**src/rtl/rv32_mem_stage.sv**
```systemverilog
// rv32 memory stage: issues load/store transactions on the data bus, formats
// load data and registers the writeback buffer; stalls the front end while busy.
`ifndef RV_NOP
`define RV_NOP 32'h0000_0013
`endif

package rv32_mem_pkg;
   typedef enum logic [3:0] {
      MEM_NONE, MEM_LB, MEM_LH, MEM_LW, MEM_LBU, MEM_LHU, MEM_SB, MEM_SH, MEM_SW
   } mem_op_t;

   typedef enum logic [1:0] {WB_SRC_NONE, WB_SRC_ALU, WB_SRC_MEM, WB_SRC_PC4} wb_src_t;

   typedef struct packed {
      mem_op_t mem_op;
      wb_src_t wb_result_src;
   } decoded_instr_t;

   typedef struct packed {
      logic [31:0]    instr;
      logic [31:0]    pc;
      decoded_instr_t decoded_instr;
      logic [31:0]    mem_addr;
      logic [31:0]    wb_result;
   } exec_mem_buffer_t;

   typedef struct packed {
      logic [31:0]    instr;
      logic [31:0]    pc;
      decoded_instr_t decoded_instr;
      logic [31:0]    wb_result;
   } mem_wb_buffer_t;

   localparam logic [31:0] RV_NOP_INSTR = `RV_NOP;

   function automatic decoded_instr_t create_nop_ctrl();
      decoded_instr_t c;
      c.mem_op        = MEM_NONE;
      c.wb_result_src = WB_SRC_NONE;
      return c;
   endfunction
endpackage

module rv32_mem_stage
   import rv32_mem_pkg::*;
(
   input  logic             clk,
   input  logic             resetn,
   input  exec_mem_buffer_t exec_mem_buff,
   output mem_wb_buffer_t   mem_wb_buff,
   input  logic             stop,
   output logic             mem_busy,
   output logic [31:0]      wb_bypass,
   output logic             misaligned_exc,
   rv32_mem_stage_if.master dbus
);
   typedef enum logic [1:0] {IDLE, WAIT_RVALID, HOLD} state_t;

   state_t         state, state_nxt;
   logic [31:0]    rdata_q, rdata_nxt;
   mem_wb_buffer_t wb_nxt, wb_pass;
   logic           exc_nxt;
   mem_op_t        op;
   logic [1:0]     off;
   logic           is_load, is_store, is_mem, misaligned;

   function automatic logic [31:0] load_fmt(mem_op_t lop, logic [1:0] loff, logic [31:0] rd);
      logic [15:0] sh;
      sh = 16'(rd >> {loff, 3'b000});
      case (lop)
         MEM_LB:  return {{24{sh[7]}}, sh[7:0]};
         MEM_LBU: return {24'h0, sh[7:0]};
         MEM_LH:  return {{16{sh[15]}}, sh[15:0]};
         MEM_LHU: return {16'h0, sh[15:0]};
         default: return rd;
      endcase
   endfunction

   always_comb begin
      op         = exec_mem_buff.decoded_instr.mem_op;
      off        = exec_mem_buff.mem_addr[1:0];
      is_load    = op inside {MEM_LB, MEM_LH, MEM_LW, MEM_LBU, MEM_LHU};
      is_store   = op inside {MEM_SB, MEM_SH, MEM_SW};
      is_mem     = is_load | is_store;
      misaligned = ((op inside {MEM_LH, MEM_LHU, MEM_SH}) && off[0]) ||
                   ((op inside {MEM_LW, MEM_SW}) && (off != 2'b00));
   end

   // Bus fields follow exec_mem_buff, which the front end holds stable while mem_busy is high.
   always_comb begin
      dbus.data_we    = is_store;
      dbus.data_addr  = {exec_mem_buff.mem_addr[31:2], 2'b00};
      dbus.data_wdata = exec_mem_buff.wb_result;
      dbus.data_be    = 4'b1111;
      case (op)
         MEM_SB, MEM_LB, MEM_LBU: begin
            dbus.data_be    = 4'b0001 << off;
            dbus.data_wdata = {4{exec_mem_buff.wb_result[7:0]}};
         end
         MEM_SH, MEM_LH, MEM_LHU: begin
            dbus.data_be    = 4'b0011 << off;
            dbus.data_wdata = {2{exec_mem_buff.wb_result[15:0]}};
         end
         default: ;
      endcase
   end

   always_comb begin
      wb_pass.instr         = exec_mem_buff.instr;
      wb_pass.pc            = exec_mem_buff.pc;
      wb_pass.decoded_instr = exec_mem_buff.decoded_instr;
      wb_pass.wb_result     = exec_mem_buff.wb_result;
   end

   always_comb begin
      state_nxt     = state;
      rdata_nxt     = rdata_q;
      wb_nxt        = mem_wb_buff;
      exc_nxt       = 1'b0;
      mem_busy      = 1'b0;
      dbus.data_req = 1'b0;
      unique case (state)
         IDLE: begin
            if (!is_mem) begin
               if (!stop) wb_nxt = wb_pass;
            end else if (stop) begin
               mem_busy = 1'b1;
            end else if (misaligned) begin
               exc_nxt                     = 1'b1;
               wb_nxt.instr                = `RV_NOP;
               wb_nxt.pc                   = exec_mem_buff.pc;
               wb_nxt.decoded_instr        = create_nop_ctrl();
               wb_nxt.wb_result            = '0;
            end else begin
               dbus.data_req = 1'b1;
               mem_busy      = 1'b1;
               if (dbus.data_gnt) begin
                  if (is_store) begin
                     mem_busy                           = 1'b0;
                     wb_nxt                             = wb_pass;
                     wb_nxt.decoded_instr.wb_result_src = WB_SRC_NONE;
                     wb_nxt.wb_result                   = '0;
                  end else begin
                     state_nxt = WAIT_RVALID;
                  end
               end
            end
         end
         WAIT_RVALID: begin
            mem_busy = 1'b1;
            if (dbus.data_rvalid) begin
               if (!stop) begin
                  mem_busy         = 1'b0;
                  wb_nxt           = wb_pass;
                  wb_nxt.wb_result = load_fmt(op, off, dbus.data_rdata);
                  state_nxt        = IDLE;
               end else begin
                  rdata_nxt = dbus.data_rdata;
                  state_nxt = HOLD;
               end
            end
         end
         HOLD: begin
            mem_busy = 1'b1;
            if (!stop) begin
               mem_busy         = 1'b0;
               wb_nxt           = wb_pass;
               wb_nxt.wb_result = load_fmt(op, off, rdata_q);
               state_nxt        = IDLE;
            end
         end
         default: state_nxt = IDLE;
      endcase
   end

   always_ff @(posedge clk or negedge resetn) begin
      if (!resetn) begin
         state                     <= IDLE;
         rdata_q                   <= '0;
         misaligned_exc            <= 1'b0;
         mem_wb_buff.instr         <= `RV_NOP;
         mem_wb_buff.pc            <= '0;
         mem_wb_buff.decoded_instr <= create_nop_ctrl();
         mem_wb_buff.wb_result     <= '0;
      end else begin
         state          <= state_nxt;
         rdata_q        <= rdata_nxt;
         misaligned_exc <= exc_nxt;
         mem_wb_buff    <= wb_nxt;
      end
   end

   assign wb_bypass = mem_wb_buff.wb_result;

   // The bus never returns read data in the cycle it grants a request.
   a_no_gnt_rvalid: assert property (@(posedge clk) disable iff (!resetn)
      !(dbus.data_gnt && dbus.data_rvalid));
endmodule

```
**src/rtl/rv32_mem_stage_if.sv**
```systemverilog
// Data-memory bus between the rv32 memory stage (master) and data memory (slave).
// Word-addressed request/grant with a separate read-data-valid response.
interface rv32_mem_stage_if;
   logic        data_req;
   logic        data_we;
   logic [3:0]  data_be;
   logic [31:0] data_addr;
   logic [31:0] data_wdata;
   logic        data_gnt;
   logic        data_rvalid;
   logic [31:0] data_rdata;

   modport master (
      output data_req, data_we, data_be, data_addr, data_wdata,
      input  data_gnt, data_rvalid, data_rdata
   );

   modport slave (
      input  data_req, data_we, data_be, data_addr, data_wdata,
      output data_gnt, data_rvalid, data_rdata
   );
endinterface

```
**src/flat_wrapper.sv**
```systemverilog
// flat-port wrapper written by rule: the top's interface ports become plain ports
module rv32_mem_stage_flat import rv32_mem_pkg::*;
  (clk, resetn, exec_mem_buff, mem_wb_buff, stop, mem_busy, wb_bypass, misaligned_exc, dbus_data_req, dbus_data_we, dbus_data_be, dbus_data_addr, dbus_data_wdata, dbus_data_gnt, dbus_data_rvalid, dbus_data_rdata);
  rv32_mem_stage_if dbus_i ();
  input  logic clk;
  input  logic resetn;
  input  exec_mem_buffer_t exec_mem_buff;
  output mem_wb_buffer_t mem_wb_buff;
  input  logic stop;
  output logic mem_busy;
  output logic [31:0] wb_bypass;
  output logic misaligned_exc;
  output wire logic [$bits(dbus_i.data_req)-1:0] dbus_data_req;
  output wire logic [$bits(dbus_i.data_we)-1:0] dbus_data_we;
  output wire logic [$bits(dbus_i.data_be)-1:0] dbus_data_be;
  output wire logic [$bits(dbus_i.data_addr)-1:0] dbus_data_addr;
  output wire logic [$bits(dbus_i.data_wdata)-1:0] dbus_data_wdata;
  input wire logic [$bits(dbus_i.data_gnt)-1:0] dbus_data_gnt;
  input wire logic [$bits(dbus_i.data_rvalid)-1:0] dbus_data_rvalid;
  input wire logic [$bits(dbus_i.data_rdata)-1:0] dbus_data_rdata;
  assign dbus_data_req = dbus_i.data_req;
  assign dbus_data_we = dbus_i.data_we;
  assign dbus_data_be = dbus_i.data_be;
  assign dbus_data_addr = dbus_i.data_addr;
  assign dbus_data_wdata = dbus_i.data_wdata;
  assign dbus_i.data_gnt = dbus_data_gnt;
  assign dbus_i.data_rvalid = dbus_data_rvalid;
  assign dbus_i.data_rdata = dbus_data_rdata;
  rv32_mem_stage u_core (.clk(clk), .resetn(resetn), .exec_mem_buff(exec_mem_buff), .mem_wb_buff(mem_wb_buff), .stop(stop), .mem_busy(mem_busy), .wb_bypass(wb_bypass), .misaligned_exc(misaligned_exc), .dbus(dbus_i));
endmodule
```
**config.mk**
```make
export PLATFORM = asap7
export DESIGN_NAME = rv32_mem_stage_flat
export DESIGN_NICKNAME = d
export VERILOG_FILES = /design/src/rtl/rv32_mem_stage.sv /design/src/rtl/rv32_mem_stage_if.sv /design/src/flat_wrapper.sv
export SDC_FILE = /design/constraint.sdc
export NUM_CORES = 1
export LEC_CHECK = 0
export BUFFER_PORTS_ARGS = -buffer_cell BUFx3_ASAP7_75t_R
export CORE_UTILIZATION = 47
export CORNER = WC
export DETAILED_ROUTE_END_ITERATION = 10
export GPL_TIMING_DRIVEN = 0
export PLACE_DENSITY = 0.84
export SYNTH_ARGS = -nofsm -noshare
export SYNTH_HDL_FRONTEND = slang
export SYNTH_SLANG_ARGS = --single-unit
```
**constraint.sdc**
```tcl
# times in ps, capacitances in fF
create_clock -name clk -period 828 [get_ports clk]
set_clock_uncertainty 15 [all_clocks]
set_input_delay 165.6 -clock clk [delete_from_list [all_inputs] [get_ports clk]]
set_output_delay 165.6 -clock clk [all_outputs]
set_load 0.5 [all_outputs]
```
# Word level (Yosys, flattened, before mapping)
# Index checks and enable logic that the tools add are counted.
# W data, S select, Z words.
[word_totals]
register_bits = 137
inputBits = 171
word_cells = 87
[op_classes]
n_eq_ne = 20
n_shift = 4
n_mux = 39
bitwise_logic = 1
reduce_logical = 15
[op_table]
columns = ["op", "n"]
rows = [
  ["$mux W102", 9],
  ["$pmux W102 S3", 1],
  ["$pmux W32 S4", 2],
  ["$pmux W32 S2", 1],
  ["$shr A32 B5 Y16", 2],
  ["$eq A4 B3 Y1 const B", 4],
  ["$mux W2", 8],
  ["$mux W1", 15],
  ["$ne A2 B2 Y1 const B", 7],
  ["$reduce_and A7 Y1", 2],
  ["$reduce_bool A3 Y1", 3],
  ["$eq A4 B2 Y1 const B", 2],
  ["$ne A4 B4 Y1 const B", 2],
  ["$pmux W4 S2", 1],
  ["$pmux W2 S3", 1],
  ["$reduce_or A3 Y1", 2],
  ["$reduce_bool A5 Y1", 1],
  ["$eq A4 B1 Y1 const B", 1],
  ["$eq A4 B4 Y1 const B", 1],
  ["$reduce_bool A2 Y1", 2],
  ["$shl A1 B2 Y4 const A", 1],
  ["$shl A2 B2 Y4 const A", 1],
  ["$pmux W1 S3", 1],
  ["$reduce_and A3 Y1", 1],
  ["7 further kinds", 8],
]

# Depth between registers and ports, before layout
# Gate-level depths: netlist of the first run.
[depth]
depth_word = 8
mapped_depth = 9
mapped_depth_nobuf = 6

# Worst setup path after synthesis of the first run
# Ideal clock, no wire load.
[synth_timing]
kind = "input port to output port"
from = "input exec_mem_buff[67] (netlist bit)"
to = "output dbus_data_wdata[24]"
arrival_time_ps = 508.8
t_required_ps = 647.4
setup_slack_ps = 138.6
cell_stages = 7
n_path_buf = 3
path_cell_list = "BUFx6f -> BUFx2 -> OR3x1 -> AOI21x1 -> NOR2x1 -> BUFx2 -> AO221x1"
[synth_between]
elab_chain_len = 3
elab_cells_between_ends = 9
cone_classes = "eq/ne (6); mux (1); reduce/logical (2)"
[synth_rtl]
columns = ["item", "line_no", "rtl"]
rows = [
  ["start: declaration", "flat_wrapper.sv:7", "input exec_mem_buffer_t exec_mem_buff;"],
  ["$eq A4 B3 Y1 (tied with other cells)", "rv32_mem_stage.sv:95", "case (op)"],
  ["$reduce_or A3 Y1", "rv32_mem_stage.sv:95", ""],
  ["$pmux W32 S2 *", "rv32_mem_stage.sv:95", ""],
  ["end: declaration", "flat_wrapper.sv:17", "output wire logic [$bits(dbus_i.data_wdata)-1:0] dbus_data_wdata;"],
]
# Mark *: on every way between the ends. The rest lies on a longest branch, timed or not.

# Worst setup path in the final report of the first run
[layout_timing]
from = "input exec_mem_buff[66] (netlist bit)"
to = "output dbus_data_wdata[29]"
# Same word-level chain as after synthesis.

==> impl_metrics.yaml, run 1 <==
outcome:
  status: "complete, no violations"
logic_synthesis:
  postSynthCellCount: 1000
  synth_cell_type_count: 41
  yosysSeqAreaShare: 0.402
  netlist_area_um2: 129
  synth_top_area_share: 0.402
  synthArstFlopShare: 1.00
  synthTopCellsByArea: "DFFASRHQNx1 40%, AO21x1 9.7%, BUFx2 7.1%"
  syn_avg_cell_area_um2: 0.129
  yosys-top-cells-count: "148 x INVx1, 143 x AO21x1, 137 x DFFASRHQNx1, 126 x BUFx2, 94 x AND2x2"
  synth.most_common_cell: "INVx1"
  yosysTopAreaCell: "DFFASRHQNx1"
  synth_ff_type: "DFFASRHQNx1"
  yosys_warnings: 1
  ys_seq_elements: 137
route:
  wl_um: 3870
  postRouteAntennaNets: 0
  num_vias: 11700
  wl_m3_um: 1730
  drt_iter0_markers: 372
  drc_errors: 0
  wl_per_cell_um: 2.36
  viasPerCell: 7.13
  routed-wl-m4_um: 597
  wl_m2_um: 1200
  dr.pass1.iters: 4
sta:
  period_minus_slack_ps: 813
  worst_slack_ps: 15.0
  final_max_slew_viol_count: 0
  min_period_over_period: 0.982
  maxSlewHeadroom: 0.522
  rsz0062_at_grt: "no"
  worstMarginPinSlew_ps: 153
  hold_viol_final: 0
  fin_setup_tns_ps: 0
  max_freq_mhz: 1230
  finalSetupViolations: 0
placed_design:
  preCtsSetupSlack_ps: 5.11
  io_buffers: 342
  hpwl_um: 3200
  place.gp.congestion: 0.659
  placedCellCount: 1604
pwr:
  pwr-share-clk: 0.167
  ir_drop_mv: 3.16
  power.switching_mw: 0.304
  seqPwrFrac: 0.340
  combPwrFrac: 0.493
  total_leakage_power_nw: 1850
  power.internal_mw: 0.590
  power_density_nw_per_um2: 5110
  p_sw_frac: 0.339
setup_path:
  slowest_delay_ps: 76
  cp-end-kind: "output pin"
  critical_path.cell_chain: "BUFx3, BUFx3, INVx1, OR3x1, AOI21x1, NOR2x2, BUFx2, AO221x1, BUFx3"
  critPathKind: "input port to output pin"
  cp_slowest_cell: "AOI21x1"
  r2r_cells: 8
  crit_fanout: 10
  required_ps: 647
  r2r_start: "u_core.state[1]"
  cpLargestDelayFamily: "buffers and inverters"
  rrSetupSlack_ps: 296
  cp_common_cell: "BUFx3"
  arrival_ps: 632
  critPathBufInv: 5
  worstSetupStartpointType: "input port"
  rr_endpoint: "u_core.mem_wb_buff[94]"
clock_tree:
  holdBufCountCts: 0
  cts_tree: "done"
  root_buffer: "BUFx4"
  cts_max_path_buffers: 2
  worstSkewPairLatency_ps: 129
  path_clk_slew_ps: 25
  cts_inserted_buffers: 17
  clock_sinks: 137
  cts_max_level: 4
layout:
  syn2layout_area_growth_pct: 35.9
  instances_no_fill: 1636
  layout.nets: 1672
  final_layout_size_suffix_gt1_frac: 0.458
  postLayoutCoreUtil: 0.644
  antenna_cells: 0
global_routing:
  grt_overflow_total: 0
  grt_max_degree: 39
  grt_usage: 0.132
  grt_pass1_wl_um: 5730
  grt_pass1_vias: 10600
floorplanning:
  die_height_um: 18.6
  rows: 61
  core_um2: 272
  die_x_um: 18.6
  die_area_um2: 345
  start_util: 0.474
  pin_count: 377
job:
  max-cap-violations: 0
worst_hold_path:
  hold_path.class: "input port to async pin"
through the flow:
| stage | power [mW] | cell area [um2] | hold slack (ps) |
|---|---|---|---|
| detailed placement | 0.746 | 170 | 69.4 |
| global route | 0.925 | 175 | 15.1 |
| floorplan | 0.563 | 135 | 65.3 |
| finish | 0.896 | 175 | 21.4 |
| CTS | 0.895 | 175 | 22.5 |
| global placement | 0.740 | 169 | 68.7 |
registers in the layout, summed over array words and instances, names as in the netlist:
signal                 flops
u_core.wb_bypass          32
u_core.mem_wb_buff        70
u_core.state               2
u_core.rdata_q            32
u_core.misaligned_exc      1
worst max path at each step:
stage | endpoint | slack, ps | startpoint | depth (start not counted)
after floorplan | dbus_data_wdata[24] | 139 | exec_mem_buff[67] | 7
after global placement | dbus_data_wdata[29] | 10 | exec_mem_buff[66] | 9
after detailed placement | dbus_data_wdata[29] | 5 | exec_mem_buff[66] | 9
after CTS | dbus_data_wdata[29] | 3 | exec_mem_buff[66] | 9
after global routing | dbus_data_wdata[29] | 5 | exec_mem_buff[66] | 9
final | dbus_data_wdata[29] | 15 | exec_mem_buff[66] | 9
cells by family (layout without fill, tap and decap cells):
kind of cell	after synthesis	after routing	synth area share
xor gates and xnor gates	2	2	0.00249
and+or+nand+nor	259	259	0.181
AOI/OAI and AO/OA	312	312	0.279
other	2	139	0.000678
DFF	137	137	0.402
buffers and inverters	288	665	0.134
routing by layer:
metal / vias to the layer above / GRT usage / part of all wire
M4: 329 / 0.0419 / 0.15
M7: - / 0 / 0
M1: 4171 / - / -
M3: 1228 / 0.254 / 0.45
M2: 5930 / 0.296 / 0.31
M6: 0 / 0 / 0
M5: 2 / 0.0632 / 0.086
final cells by class:
cell class                 instances  area [um2]
buffer                           140        10.8
clock buffer                      17        3.37
clock inverter                    15        2.45
fill                            1396        96.8
inverter                         148        6.47
multi-input combinational        573        59.7
sequential                       137        51.9
tap                              122        3.56
tie                              139        6.08
timing repair buffer             345        30.9
power groups by stage:
stage	sequential [mW]	clock (mW)	combinational (mW)
after CTS	0.304	0.150	0.441
after floorplan	0.299	0	0.264
after global placement	0.306	0	0.433
after detailed placement	0.307	0	0.439
after global routing	0.308	0.155	0.462
final	0.305	0.149	0.441
what timing repair did:
action / in CTS / in global routing
resized for setup: 0 / 1
hold endpoints to repair: 0 / 0
setup buffers: 0 / 0
endpoints found under the setup margin: 0 / 10
layout by cell type, fill, tap and decap left out, types with 18 or more instances in the layout:
cell	Yosys	final
TIEHIx1	1	137
DFFASRHQNx1	137	137
OA31x2	18	18
OA21x2	30	30
AO32x1	18	18
BUFx3	6	347
AO22x1	27	27
NOR2x1	41	40
AO21x1	143	143
AND3x1	47	47
AND2x2	94	94
INVx1	148	148
NAND2x1	42	42
BUFx2	126	126
AO221x1	23	23
worst reg2reg max path, stage delays in order, from the launching register on:
cell	delay, ps
DFFASRHQNx1	117
INVx1	40
AND2x2	62
OR3x1	56
OR2x2	39
BUFx2	44
BUFx2	59
AND3x1	45
AO21x1	25
Power figures use the tool's default switching activity.
==> run 2: changes to the inputs <==
--- a/config.mk
+++ b/config.mk
@@ -8,9 +8,11 @@
 export BUFFER_PORTS_ARGS = -buffer_cell BUFx3_ASAP7_75t_R
 export CORE_UTILIZATION = 47
 export CORNER = WC
+export CTS_BUF_LIST = BUFx4_ASAP7_75t_R
 export DETAILED_ROUTE_END_ITERATION = 10
 export GPL_TIMING_DRIVEN = 0
 export PLACE_DENSITY = 0.84
+export REMOVE_ABC_BUFFERS = 1
 export SYNTH_ARGS = -nofsm -noshare
 export SYNTH_HDL_FRONTEND = slang
 export SYNTH_SLANG_ARGS = --single-unit
==> run 2 against run 1 <==
  * Register-to-register slack lost 170 ps
  * Flip-flop and latch count is the same
  * Power shrank 8.4%
  * Non-clock buffer count shrank 139
  * Global-route usage shrank 0.34 points
  * Fmax is essentially flat
  * Critical path depth shrank 1
  * Worst setup slack lost 0.32 ps
  * Cell count shrank 8.5%
  * Wire length shrank 2.9%
  * Sequential power is essentially flat
  * First-iteration DRC count shrank 15%
==> impl_metrics.yaml, run 2 (synthesis results as in run 1) <==
global_routing:
  grt_pass1_wl_um: 5600
  grt_usage: 0.129
  grt_overflow_total: 0
  grt_max_degree: 56
  grt_pass1_vias: 10300
sta:
  final_max_slew_viol_count: 0
  hold_viol_final: 0
  finalSetupViolations: 0
  worstMarginPinSlew_ps: 312
  max_freq_mhz: 1230
  worst_slack_ps: 14.7
  period_minus_slack_ps: 813
  rsz0062_at_grt: "no"
  maxSlewHeadroom: 0.0243
  min_period_over_period: 0.982
clock_tree:
  cts_max_path_buffers: 2
  path_clk_slew_ps: 45
  clock_sinks: 137
  cts_inserted_buffers: 17
  worstSkewPairLatency_ps: 115
  holdBufCountCts: 0
  cts_tree: "done"
  root_buffer: "BUFx4"
  cts_max_level: 4
floorplanning:
  die_x_um: 18.6
  core_um2: 272
  rows: 61
  start_util: 0.474
  die_height_um: 18.6
  pin_count: 377
  die_area_um2: 345
setup_path:
  cp_slowest_cell: "NOR2x2"
  rrSetupSlack_ps: 128
  cp-end-kind: "output pin"
  cpLargestDelayFamily: "simple AND/OR/NAND/NOR gates"
  critPathBufInv: 3
  r2r_cells: 12
  critical_path.cell_chain: "BUFx3, INVx1, OR3x1, AOI21x1, NOR2x2, AND2x2, AO21x1, BUFx3"
  critPathKind: "input port to output pin"
  arrival_ps: 633
  required_ps: 647
  crit_fanout: 19
  cp_common_cell: "BUFx3"
  rr_endpoint: "u_core.mem_wb_buff[75]"
  r2r_start: "u_core.state[1]"
  slowest_delay_ps: 106
  worstSetupStartpointType: "input port"
layout:
  regMostFlops: "u_core.mem_wb_buff"
  instances_no_fill: 1497
  postLayoutCoreUtil: 0.603
  layout.nets: 1533
  final_common_cell: "BUFx3"
  antenna_cells: 0
  final_layout_size_suffix_gt1_frac: 0.404
  syn2layout_area_growth_pct: 27.2
  final_cell_mix: "321 x BUFx3, 148 x INVx1, 143 x AO21x1"
  largest_register_ff_count: 70
placed_design:
  preCtsSetupSlack_ps: -20.3
  place.gp.congestion: 0.562
  hpwl_um: 2800
  placedCellCount: 1465
  io_buffers: 314
route:
  drc_errors: 0
  wl_per_cell_um: 2.51
  num_vias: 11100
  viasPerCell: 7.43
  postRouteAntennaNets: 0
  wl_um: 3750
  dr.pass1.iters: 4
  drt_iter0_markers: 318
job:
  max-cap-violations: 0
outcome:
  status: "complete, no violations"
pwr:
  ir_drop_mv: 3.19
  power_density_nw_per_um2: 5000
  total_leakage_power_nw: 1690
worst_hold_path:
  hold_path.class: "input port to async pin"
[run 2: changes by cell type in the layout (fill, tap and decap cells not counted), sizes merged]
cell and delta:
INV +1, CKINVDC -1, BUF -139
[run 2: where the power goes]
group | switching [mW] | leakage (nW) | internal, mW
logic | 0.175 | 1320 | 0.239
registers | 0.0441 | 327 | 0.257
clock network | 0.0660 | 51.8 | 0.0374
[run 2: worst max-delay path by stage]
stage          slack (ps)         startpoint  depth (start not counted)                    to
3_5_place_dp          -20  exec_mem_buff[66]                          8   dbus_data_wdata[21]
2_1_floorplan        -239  exec_mem_buff[33]                          6  u_core.wb_bypass[16]
4_1_cts                25  exec_mem_buff[66]                          8   dbus_data_wdata[21]
5_1_grt                 5  exec_mem_buff[66]                          8   dbus_data_wdata[17]
3_3_place_gp         -644  exec_mem_buff[33]                          7  u_core.wb_bypass[14]
6_report               15  exec_mem_buff[66]                          8   dbus_data_wdata[21]
[run 2: repair_timing]
action                                  CTS  global route
endpoints found under the setup margin    9             0
setup buffers                             0             0
gates resized for setup                   1             0
[run 2: through the flow]
stage	setup TNS, ps	cell area [um2]	power (mW)	hold WS [ps]
after floorplan	-16032	124	0.542	65.3
after global placement	-51056	155	0.720	68.5
after detailed placement	-142	160	0.719	70.8
after CTS	0	164	0.821	34.6
after global routing	0	164	0.850	27.9
final	0	164	0.821	33.8
[run 2: per-layer routing]
layer | up-vias | part of all wire | wire length, um | track usage
M1 | 3894 | - | - | -
M2 | 5884 | 0.31 | 1180 | 0.278
M3 | 1081 | 0.46 | 1730 | 0.255
M4 | 230 | 0.17 | 634 | 0.0585
M5 | 34 | 0.049 | 183 | 0.0388
M6 | 6 | 0.0051 | 19 | 0.00721
M7 | - | 0 | 0 | 0
[run 2: area by class of cell]
cell class | count | area (um2)
clock buffers | 17 | 1.74
clock inverters | 15 | 2.06
fillers | 1393 | 108
inverters | 148 | 6.47
multi-input cells | 573 | 59.8
flip-flops and latches | 137 | 51.9
well taps | 122 | 3.56
tie cells | 139 | 6.08
repair buffers | 346 | 32.5
==> run 3: changes to the inputs <==
--- a/config.mk
+++ b/config.mk
@@ -5,13 +5,15 @@
 export SDC_FILE = /design/constraint.sdc
 export NUM_CORES = 1
 export LEC_CHECK = 0
+export ABC_AREA = 1
 export BUFFER_PORTS_ARGS = -buffer_cell BUFx3_ASAP7_75t_R
+export CAP_MARGIN = 30
 export CORE_UTILIZATION = 47
 export CORNER = WC
 export CTS_BUF_LIST = BUFx4_ASAP7_75t_R
 export DETAILED_ROUTE_END_ITERATION = 10
 export GPL_TIMING_DRIVEN = 0
-export PLACE_DENSITY = 0.84
+export PLACE_DENSITY = 0.82
 export REMOVE_ABC_BUFFERS = 1
 export SYNTH_ARGS = -nofsm -noshare
 export SYNTH_HDL_FRONTEND = slang
==> run 3 against run 2 <==
  * Clock power decreased by 5%
  * Critical path depth grew 1
  * Non-clock buffer count grew 16
  * Die area rose by 15%
  * Wire length up 5.4%
  * Critical endpoint is now dbus_data_wdata[24]
==> impl_metrics.yaml, run 3 <==
layout:
  instances_no_fill: 1745
  syn2layout_area_growth_pct: 24.6
  n_fill_cell: 1686
  postLayoutCoreUtil: 0.589
  largest_register_ff_count: 70
  final_layout_size_suffix_gt1_frac: 0.299
  seq_area_um2: 51.9
  antenna_cells: 0
  layout.nets: 1771
  regMostFlops: "u_core.mem_wb_buff"
  final_cell_mix: "311 x BUFx3, 221 x NAND2x1, 156 x INVx1"
  final_common_cell: "BUFx3"
  multi_input_area_um2: 79.3
global_routing:
  grt_pass1_vias: 11100
  m4_usage: 0.0507
  grt-busiest-layer: "M2"
  grtUsagem3: 0.236
  grt_max_degree: 53
  grt_overflow_total: 0
  m2_usage: 0.271
  grt_pass1_wl_um: 5960
  grt_usage: 0.121
logic_synthesis:
  syn_avg_cell_area_um2: 0.123
  synthTopCellsByArea: "DFFASRHQNx1 34%, NAND2x1 13%, OAI21x1 12%"
  yosysSeqAreaShare: 0.345
  yosys_warnings: 1
  yosysTopAreaCell: "DFFASRHQNx1"
  synth_cell_type_count: 32
  synth.most_common_cell: "NAND2x1"
  yosys-top-cells-count: "222 x NAND2x1, 161 x INVx1, 152 x OAI21x1, 137 x DFFASRHQNx1, 112 x BUFx2"
  synth_ff_type: "DFFASRHQNx1"
  postSynthCellCount: 1229
  synth_top_area_share: 0.345
  ys_seq_elements: 137
  synthArstFlopShare: 1.00
  netlist_area_um2: 151
sta:
  final_max_slew_viol_count: 0
  hold_viol_final: 0
  worstMarginPinSlew_ps: 238
  min_period_over_period: 1.00
  finalSetupViolations: 0
  fin_setup_tns_ps: 0
  rsz0062_at_grt: "no"
  holdWs_ps: 49.9
  max_freq_mhz: 1210
  maxSlewHeadroom: 0.256
  period_minus_slack_ps: 828
pwr:
  combPwrFrac: 0.545
  pwr-share-clk: 0.111
  total_leakage_power_nw: 1980
  power_density_nw_per_um2: 4740
  power.switching_mw: 0.352
  ir_drop_mv: 1.32
  p_sw_frac: 0.396
  power.internal_mw: 0.535
  seqPwrFrac: 0.345
job:
  max-cap-violations: 0
setup_path:
  critPathKind: "input port to output pin"
  required_ps: 647
  r2r_start: "u_core.state[0]"
  worstSetupStartpointType: "input port"
  rrSetupSlack_ps: 74
  cp-end-kind: "output pin"
  crit_fanout: 13
  rr_endpoint: "u_core.mem_wb_buff[98]"
  r2r_cells: 10
  arrival_ps: 647
route:
  drt_iter0_markers: 153
  drc_errors: 0
  wl_per_cell_um: 2.27
  dr.pass1.iters: 4
  wl_um: 3950
  num_vias: 12100
  postRouteAntennaNets: 0
  viasPerCell: 6.93
floorplanning:
  core_um2: 319
  start_util: 0.473
  die_x_um: 19.9
  rows: 66
  die_area_um2: 396
  die_height_um: 19.9
  pin_count: 377
placed_design:
  place.gp.congestion: 0.580
  io_buffers: 314
  placedCellCount: 1709
  hpwl_um: 3070
clock_tree:
  cts_max_path_buffers: 2
  cts_tree: "done"
  clock_sinks: 137
  cts_max_level: 4
  cts_inserted_buffers: 17
  path_clk_slew_ps: 42
  worstSkewPairLatency_ps: 113
  root_buffer: "BUFx4"
outcome:
  status: "complete, no violations"
worst_hold_path:
  hold_path.class: "input port to async pin"
==> run 3: worst max-delay path: stages <==
cell and delay [ps]:
BUFx3 32, INVx2 26, NAND2x1 22, NOR2x1 28, NOR2x1 101, INVx1 110
AO22x1 74, AO21x1 45, BUFx3 30
==> run 3: cell families after synthesis <==
kind of cell	count (synthesis)	synth area share
AOI/OAI and AO/OA	344	0.255
buffers and inverters	315	0.130
DFF	137	0.345
other	2	0.000580
and+or+nand+nor	431	0.270
==> run 3: what timing repair did <==
item	CTS	global route
setup buffers	2	0
hold buffers	0	0
pin swaps	2	0
endpoints found under the hold margin	0	0
gates resized for setup	11	2
endpoints found under the setup margin	74	9
==> run 3: stage by stage <==
stage          worst slack (ps)  instance area, um2  total power [mW]
2_1_floorplan              -838                 145             0.631
3_3_place_gp              -1312                 176             0.817
3_5_place_dp               -281                 184             0.796
4_1_cts                    17.7                 187             0.894
5_1_grt                    4.00                 188             0.926
6_report                  0.351                 188             0.890
==> run 3: final cells by class <==
class	instances	area share
multi-input combinational	775	0.422
sequential	137	0.277
timing repair buffer	362	0.191
inverter	168	0.0404
tie	139	0.0324
tap	132	0.0205
clock buffer	17	0.00924
clock inverter	15	0.00769
==> run 3: power by group through the flow <==
stage / clock (mW) / sequential [mW] / combinational [mW]
CTS: 0.100 / 0.307 / 0.486
global placement: 0 / 0.311 / 0.507
detailed placement: 0 / 0.311 / 0.485
floorplan: 0 / 0.306 / 0.325
finish: 0.0983 / 0.307 / 0.485
global route: 0.105 / 0.311 / 0.510
==> run 3: worst max-delay path by stage <==
stage / cells past startpoint / startpoint / end / slack (ps)
4_1_cts: 9 / exec_mem_buff[66] / dbus_data_wdata[23] / 18
2_1_floorplan: 8 / exec_mem_buff[68] / u_core.wb_bypass[2] / -838
3_3_place_gp: 9 / exec_mem_buff[32] / u_core.wb_bypass[3] / -1312
6_report: 9 / exec_mem_buff[66] / dbus_data_wdata[24] / 0.4
3_5_place_dp: 18 / exec_mem_buff[32] / u_core.mem_wb_buff[58] / -281
5_1_grt: 9 / exec_mem_buff[66] / dbus_data_wdata[15] / 4
==> run 3: per-layer routing <==
layer	up-vias	wire length, um
M7	-	0
M5	26	170
M1	4425	-
M2	6400	1300
M4	209	641
M3	1030	1820
M6	0	21
